$ cat config.mk
export PLATFORM = ihp-sg13g2
export DESIGN_NAME = regfile_write_arbiter_flat
export DESIGN_NICKNAME = d
export VERILOG_FILES = /design/src/rtl/regfile_write_arbiter_if.sv /design/src/rtl/regfile_write_arbiter.sv /design/src/flat_wrapper.sv
export SDC_FILE = /design/constraint.sdc
export NUM_CORES = 1
export LEC_CHECK = 0
export BUFFER_PORTS_ARGS = -buffer_cell sg13g2_buf_4
export CAP_MARGIN = 20
export CORE_ASPECT_RATIO = 1.75
export CORE_MARGIN = 20
export CORE_UTILIZATION = 50
export CTS_CLUSTER_DIAMETER = 30
export DETAILED_ROUTE_END_ITERATION = 6
export PLACE_DENSITY_LB_ADDON = 0.3
export SYNTH_ARGS = -nofsm -noshare
export SYNTH_HDL_FRONTEND = slang
export SYNTH_SLANG_ARGS = --single-unit
export TNS_END_PERCENT = 30
$ cat constraint.sdc
create_clock -name clk_i -period 1.4 [get_ports clk_i]
set_input_delay 0.28 -clock clk_i [delete_from_list [all_inputs] [get_ports clk_i]]
set_output_delay 0.28 -clock clk_i [all_outputs]
set_load 0.01 [all_outputs]
$ cat src/rtl/regfile_write_arbiter_if.sv
// Register-file write arbiter bus: pipeline writeback port, multicycle-unit
// port and the registered register-file write port.
interface regfile_write_arbiter_if;
  logic        WbWrite_i;
  logic [4:0]  WbReg_i;
  logic [31:0] WbData_i;
  logic        WbStall_o;

  logic        McValid_i;
  logic [4:0]  McReg_i;
  logic [31:0] McData_i;
  logic        McReady_o;

  logic        RegWrite_o;
  logic [4:0]  WriteRegister_o;
  logic [31:0] WriteData_o;
  logic        Busy_o;

  // Arbiter side
  modport slave (
    input  WbWrite_i, WbReg_i, WbData_i, McValid_i, McReg_i, McData_i,
    output WbStall_o, McReady_o, RegWrite_o, WriteRegister_o, WriteData_o, Busy_o
  );

  // Requester / environment side
  modport master (
    output WbWrite_i, WbReg_i, WbData_i, McValid_i, McReg_i, McData_i,
    input  WbStall_o, McReady_o, RegWrite_o, WriteRegister_o, WriteData_o, Busy_o
  );
endinterface

$ cat src/rtl/regfile_write_arbiter.sv
// Arbitrates the single register-file write port between the pipeline
// writeback stage and a multicycle unit. After reset it can zero-fill all 32
// registers, then grants Wb by priority with a starvation escape for Mc.
module regfile_write_arbiter #(
  parameter bit          CLEAR_ON_RESET = 1'b1,
  parameter int unsigned STARVE_LIMIT   = 4      // legal 1..15
) (
  input  logic                   clk_i,
  input  logic                   rst_i,
  regfile_write_arbiter_if.slave bus
);

  typedef enum logic {CLEAR, RUN} state_t;

  localparam logic [3:0] LIMIT = STARVE_LIMIT[3:0];

  state_t      state_q, state_d;
  logic [4:0]  clr_idx_q;
  logic [3:0]  starve_q;
  logic        starve;
  logic        wb_valid;
  logic        wb_grant;
  logic        mc_xfer;
  logic        wb_stall;
  logic        mc_ready;
  logic        busy;

  logic        reg_write_q;
  logic [4:0]  write_reg_q;
  logic [31:0] write_data_q;

  assign starve   = (starve_q == LIMIT);
  assign wb_valid = bus.WbWrite_i && (bus.WbReg_i != 5'd0);

  // Next state and handshake outputs; McReady is a function of state and Wb
  // only, never of McValid, so the Mc side sees no combinational loop.
  always_comb begin
    // NOTE: every output gets a default before the case so no path leaves it
    // unassigned, which would otherwise infer a latch.
    state_d  = state_q;
    wb_stall = 1'b1;
    mc_ready = 1'b0;
    busy     = 1'b0;
    if (!rst_i) begin
      case (state_q)
        CLEAR: begin
          busy = 1'b1;
          if (clr_idx_q == 5'd31) state_d = RUN;
        end
        RUN: begin
          if (starve) begin
            wb_stall = 1'b1;
            mc_ready = 1'b1;
          end else if (wb_valid) begin
            wb_stall = 1'b0;
            mc_ready = 1'b0;
          end else begin
            wb_stall = 1'b0;
            mc_ready = 1'b1;
          end
        end
        default: state_d = state_q;
      endcase
    end
  end

  assign wb_grant = !rst_i && (state_q == RUN) && !starve && wb_valid;
  assign mc_xfer  = bus.McValid_i && mc_ready;

  // FSM state and zero-fill index.
  always_ff @(posedge clk_i) begin
    // NOTE: sequential state uses non-blocking assignments so every register
    // samples pre-edge values regardless of statement order.
    if (rst_i) begin
      state_q   <= CLEAR_ON_RESET ? CLEAR : RUN;
      clr_idx_q <= 5'd0;
    end else begin
      state_q <= state_d;
      if (state_q == CLEAR) clr_idx_q <= clr_idx_q + 5'd1;
    end
  end

  // Starve counter: counts refused Mc cycles, saturating; any transfer or
  // idle Mc cycle restarts it.
  always_ff @(posedge clk_i) begin
    if (rst_i) begin
      starve_q <= 4'd0;
    end else if (mc_xfer || !bus.McValid_i) begin
      starve_q <= 4'd0;
    end else if (starve_q != 4'hF) begin
      starve_q <= starve_q + 4'd1;
    end
  end

  // Registered write port: zero-fill in CLEAR, otherwise the granted request.
  // Address/data hold when no write issues; r0 transfers write nothing.
  always_ff @(posedge clk_i) begin
    if (rst_i) begin
      reg_write_q  <= 1'b0;
      write_reg_q  <= 5'd0;
      write_data_q <= 32'd0;
    end else if (state_q == CLEAR) begin
      reg_write_q  <= 1'b1;
      write_reg_q  <= clr_idx_q;
      write_data_q <= 32'd0;
    end else if (wb_grant) begin
      reg_write_q  <= 1'b1;
      write_reg_q  <= bus.WbReg_i;
      write_data_q <= bus.WbData_i;
    end else if (mc_xfer && (bus.McReg_i != 5'd0)) begin
      reg_write_q  <= 1'b1;
      write_reg_q  <= bus.McReg_i;
      write_data_q <= bus.McData_i;
    end else begin
      reg_write_q  <= 1'b0;
    end
  end

  assign bus.WbStall_o       = wb_stall;
  assign bus.McReady_o       = mc_ready;
  assign bus.Busy_o          = busy;
  assign bus.RegWrite_o      = reg_write_q;
  assign bus.WriteRegister_o = write_reg_q;
  assign bus.WriteData_o     = write_data_q;

endmodule

$ cat src/flat_wrapper.sv
// flat-port wrapper written by rule: the top's interface ports become plain ports
module regfile_write_arbiter_flat 
#(
  parameter bit          CLEAR_ON_RESET = 1'b1,
  parameter int unsigned STARVE_LIMIT   = 4                    
)
  (clk_i, rst_i, bus_WbWrite_i, bus_WbReg_i, bus_WbData_i, bus_McValid_i, bus_McReg_i, bus_McData_i, bus_WbStall_o, bus_McReady_o, bus_RegWrite_o, bus_WriteRegister_o, bus_WriteData_o, bus_Busy_o);
  regfile_write_arbiter_if bus_i ();
  input  logic clk_i;
  input  logic rst_i;
  input wire logic [$bits(bus_i.WbWrite_i)-1:0] bus_WbWrite_i;
  input wire logic [$bits(bus_i.WbReg_i)-1:0] bus_WbReg_i;
  input wire logic [$bits(bus_i.WbData_i)-1:0] bus_WbData_i;
  input wire logic [$bits(bus_i.McValid_i)-1:0] bus_McValid_i;
  input wire logic [$bits(bus_i.McReg_i)-1:0] bus_McReg_i;
  input wire logic [$bits(bus_i.McData_i)-1:0] bus_McData_i;
  output wire logic [$bits(bus_i.WbStall_o)-1:0] bus_WbStall_o;
  output wire logic [$bits(bus_i.McReady_o)-1:0] bus_McReady_o;
  output wire logic [$bits(bus_i.RegWrite_o)-1:0] bus_RegWrite_o;
  output wire logic [$bits(bus_i.WriteRegister_o)-1:0] bus_WriteRegister_o;
  output wire logic [$bits(bus_i.WriteData_o)-1:0] bus_WriteData_o;
  output wire logic [$bits(bus_i.Busy_o)-1:0] bus_Busy_o;
  assign bus_i.WbWrite_i = bus_WbWrite_i;
  assign bus_i.WbReg_i = bus_WbReg_i;
  assign bus_i.WbData_i = bus_WbData_i;
  assign bus_i.McValid_i = bus_McValid_i;
  assign bus_i.McReg_i = bus_McReg_i;
  assign bus_i.McData_i = bus_McData_i;
  assign bus_WbStall_o = bus_i.WbStall_o;
  assign bus_McReady_o = bus_i.McReady_o;
  assign bus_RegWrite_o = bus_i.RegWrite_o;
  assign bus_WriteRegister_o = bus_i.WriteRegister_o;
  assign bus_WriteData_o = bus_i.WriteData_o;
  assign bus_Busy_o = bus_i.Busy_o;
  regfile_write_arbiter #(.CLEAR_ON_RESET(CLEAR_ON_RESET), .STARVE_LIMIT(STARVE_LIMIT)) u_core (.clk_i(clk_i), .rst_i(rst_i), .bus(bus_i));
endmodule
==> results list <==
- The slowest stage of the critical path is the sg13g2_a221oi_1 cell.
- The tool flagged a number of max-cap violations equal to 0.
* Post-route antenna net violation count: 0
* Multiplexer share of the synthesized area: 11.7%
- Fmax: 731 MHz
* Fin area: 7260 um^2
* CTS Root Buffer Type: sg13g2_buf_4
- CTS Sinks: 48
- Die H: 172 um
- Once detailed placement completed, the half-perimeter wirelength came to 9880 um.
* Largest net degree at the start of global routing: 9
- The run finished with clean final reports.
- Area share of xor/xnor cells in the synthesized design: 1.17%
- Across all layers, the routed design uses 2394 vias.
- The repair_antennas step left the layout with diodes totalling 0.
- Global routing finished with a remaining overflow of 0.
- PnR worst setup slack: 32.5 ps
- Placed Instance Area: 7100 um^2
* DR pass1 iterations: 4
- # nets final: 546
- Rows: 34
* Arrival time worst endpoint: 1090 ps
- By area the synthesized netlist is led by sg13g2_dfrbpq_1 (47%), sg13g2_mux2_1 (12%), sg13g2_nor2_1 (11%).
- Horizontal extent of the die: 115 um
- Tap Count: 0
* Endpoint class of the critical path: output port
* Number of flip-flops and latches in the synthesized netlist: 48
- Power per Cell Area: 362 nW/um^2
* Vias in the first global route: 2442
* Critical path's most frequent cell: sg13g2_nor2_1
* Number of max-fanout violations in the final report: 0
- Clock latency reported for the late side of the worst-skew pair: 230 ps
* DRC marker count from the first detailed-route iteration: 110
- Dividing the detail-routed wire length by the instance count gives 24.9 um.
- Post-route clock skew: 9.02 ps
- After layout, the design draws a total of 0.00263 W.
* Number of hold-repair buffers added at the cts stage: 0
* Most frequent cells in the layout: sg13g2_buf_4 (132), sg13g2_nor2_1 (75), sg13g2_tiehi (48)
- For this run, the number of Yosys warnings is 1.
- Number of remaining DRC errors: 0
- Post-synthesis instance area: 4960 um^2
- The number of clock buffers added by TritonCTS is 9.
- For this design the top-level I/O count stands at 119.
- Tightest Hold Check Type: reg2reg
* Setup Viol. Count Final: 0
- After detailed placement, the design holds a cell count of 456.
- The initial utilization of the core area, before any placement, comes to 51.5%.
- By area, the combinational part of the netlist is dominated by simple AND/OR/NAND/NOR gates.
* Vias per std cell: 5.14
- Largest stage delay on the critical path: 260 ps
* GPL Wtd Cong: 0.565
- Sequential elements use 47.5% of the synthesized area.
- Headroom to the max-slew limit came out at 89.5%.
- Slew at the pin with the worst max-slew slack: 262 ps
* Crit path max-delay family: compound AO/OA/AOI/OAI gates
- Final period demand of the worst path: 1370 ps
- RSZ-0062 raised after global routing: yes
- Share of layout cells above drive strength 1: 39.1%
- For this run, the total global-route usage over all layers was measured as 8.33%.
- Number of fill cells in the layout: 461
* Synth-to-layout area growth: 46.5%
* Simple-gate portion of the synthesized area: 26.2%
- The worst-case IR drop observed on VDD is 0.00466 V.
- Max FO, Critical Path: 4
- Final TNS setup: 0 ps
* Cell taking the most area after synthesis: sg13g2_dfrbpq_1
* Fraction of the mapped netlist area in compound gates: 5.79%
- Number of levels the H-tree was split into: 3
* CTS tree: built
- The worst path uses 97.7% of the clock period.
- Count of placed standard cells in the final layout, fillers left out: 466
- After floorplanning, the core was sized to cover 9620 um^2.
- Before CTS, the worst setup slack after placement is -109 ps.
* Number of pins exceeding their max-slew limit in the final report: 0
- Startpoint class of the critical path: flip-flop
- Leakage Power: 196 nW
- Worst path required time: 1120 ps
- Wire length of the first global-routing pass: 17500 um
* Maximum count of clock buffers along a single path: 2
* Number of I/O port buffers: 118
* Post-detailed-routing wire length: 11600 um
* Share of Yosys cell area claimed by the top area cell type: 47.5%
- After clock tree synthesis, the clock-pin slew on the worst setup and hold paths is 50 ps.
- Count of different cell masters after synthesis: 30
- Path type of the worst setup path: reg2out
- Post-Synthesis Mean Instance Area: 18.2 um^2
- Together, buffers and inverters on the worst path number 2.
- The total count of hold-check failures in the final report is 0.
* Area of the die: 19800 um^2
- Cell chain of the critical path: nor2_1, buf_1, a221oi_1, nor2_1, buf_4
* Antenna violations before repair: 0
- Cell count after synthesis: 273
- Leaving out fill and tap cells, the most frequent cell in the layout is sg13g2_buf_4.
[cells in the mapped netlist]
cell and count:
sg13g2_and2_1 1, sg13g2_buf_1 6, sg13g2_a221oi_1 7, sg13g2_nor3_2 30
sg13g2_nand2b_1 1, sg13g2_nor4_2 1, sg13g2_nor4_1 1, sg13g2_a21oi_1 9
sg13g2_xor2_1 2, sg13g2_tiehi 1, sg13g2_buf_8 10, sg13g2_nand2_1 5
sg13g2_or3_1 1, sg13g2_buf_4 1, sg13g2_buf_2 2, sg13g2_nand4_1 2
sg13g2_o21ai_1 7, sg13g2_inv_1 11, sg13g2_nor2b_1 1, sg13g2_nand3b_1 1
sg13g2_nor3_1 8, sg13g2_xnor2_1 2, sg13g2_a21oi_2 1, sg13g2_or2_1 1
sg13g2_dfrbpq_1 48, sg13g2_nand3_1 3, sg13g2_nor2b_2 1, sg13g2_mux2_1 32
sg13g2_nor2_1 75, sg13g2_a21o_1 2
[registers in the layout, indices dropped and copies added, names as in the netlist]
signal and flops:
u_core.bus.RegWrite_o 1, u_core.clr_idx_q 5, u_core.state_q 1, u_core.bus.WriteRegister_o 5, u_core.starve_q 4, u_core.bus.WriteData_o 32
[metrics by stage]
stage               utilization (%)  hold slack, ps
global route                   75.4             308
finish                         75.4             292
CTS                            75.3             294
global placement               73.8             294
detailed placement             73.8             299
floorplan                         -             274
[cells by family (layout without fill, tap and decap cells)]
logic type | Yosys count | count (layout)
other cells | 1 | 48
flops | 48 | 48
xor+xnor | 4 | 4
buf+inv | 30 | 176
mux | 32 | 32
simple gates | 132 | 132
compound gates | 26 | 26
[routing by layer]
metal   wire, um  track usage, %
Metal2      7190            25.4
Metal3      4050            10.1
Metal4       352           0.325
Metal5         0               0
[area by class of cell]
class | instances | area, um^2 | share of cell area, %
tie cells | 48 | 348 | 4.80
multi-input cells | 194 | 2220 | 30.7
inverters | 11 | 59.9 | 0.825
repair buffers | 156 | 2140 | 29.5
flip-flops and latches | 48 | 2360 | 32.4
clock buffers | 9 | 131 | 1.80
[power breakdown]
| part | total (W) | internal (W) | switching, W |
|---|---|---|---|
| clock | 0.000536 | 0.000237 | 0.000300 |
| combinational | 0.000218 | 0.000145 | 0.0000735 |
| sequential | 0.00187 | 0.00187 | 0.00000887 |
[worst paths after layout]
check | depth (start not counted) | endpoint | start | slack, ps
setup reg to reg | 8 | u_core.bus.WriteData_o[26]$_SDFFE_PP0P_ | u_core.starve_q[2]$_SDFFE_PP0P_ | 150
setup / recovery | 5 | bus_McReady_o | u_core.starve_q[1]$_SDFFE_PP0P_ | 30
hold reg to reg | 1 | u_core.starve_q[0]$_SDFFE_PP0P_ | u_core.starve_q[0]$_SDFFE_PP0P_ | 290
hold / removal | 1 | u_core.starve_q[0]$_SDFFE_PP0P_ | u_core.starve_q[0]$_SDFFE_PP0P_ | 290
[what timing repair did]
item / CTS / global route
gates resized for setup: 4 / 1
setup buffers: 0 / 1
setup endpoints to repair: 5 / 26
pin swaps: 1 / 1
Note: power is estimated with default switching activity, not from simulation.
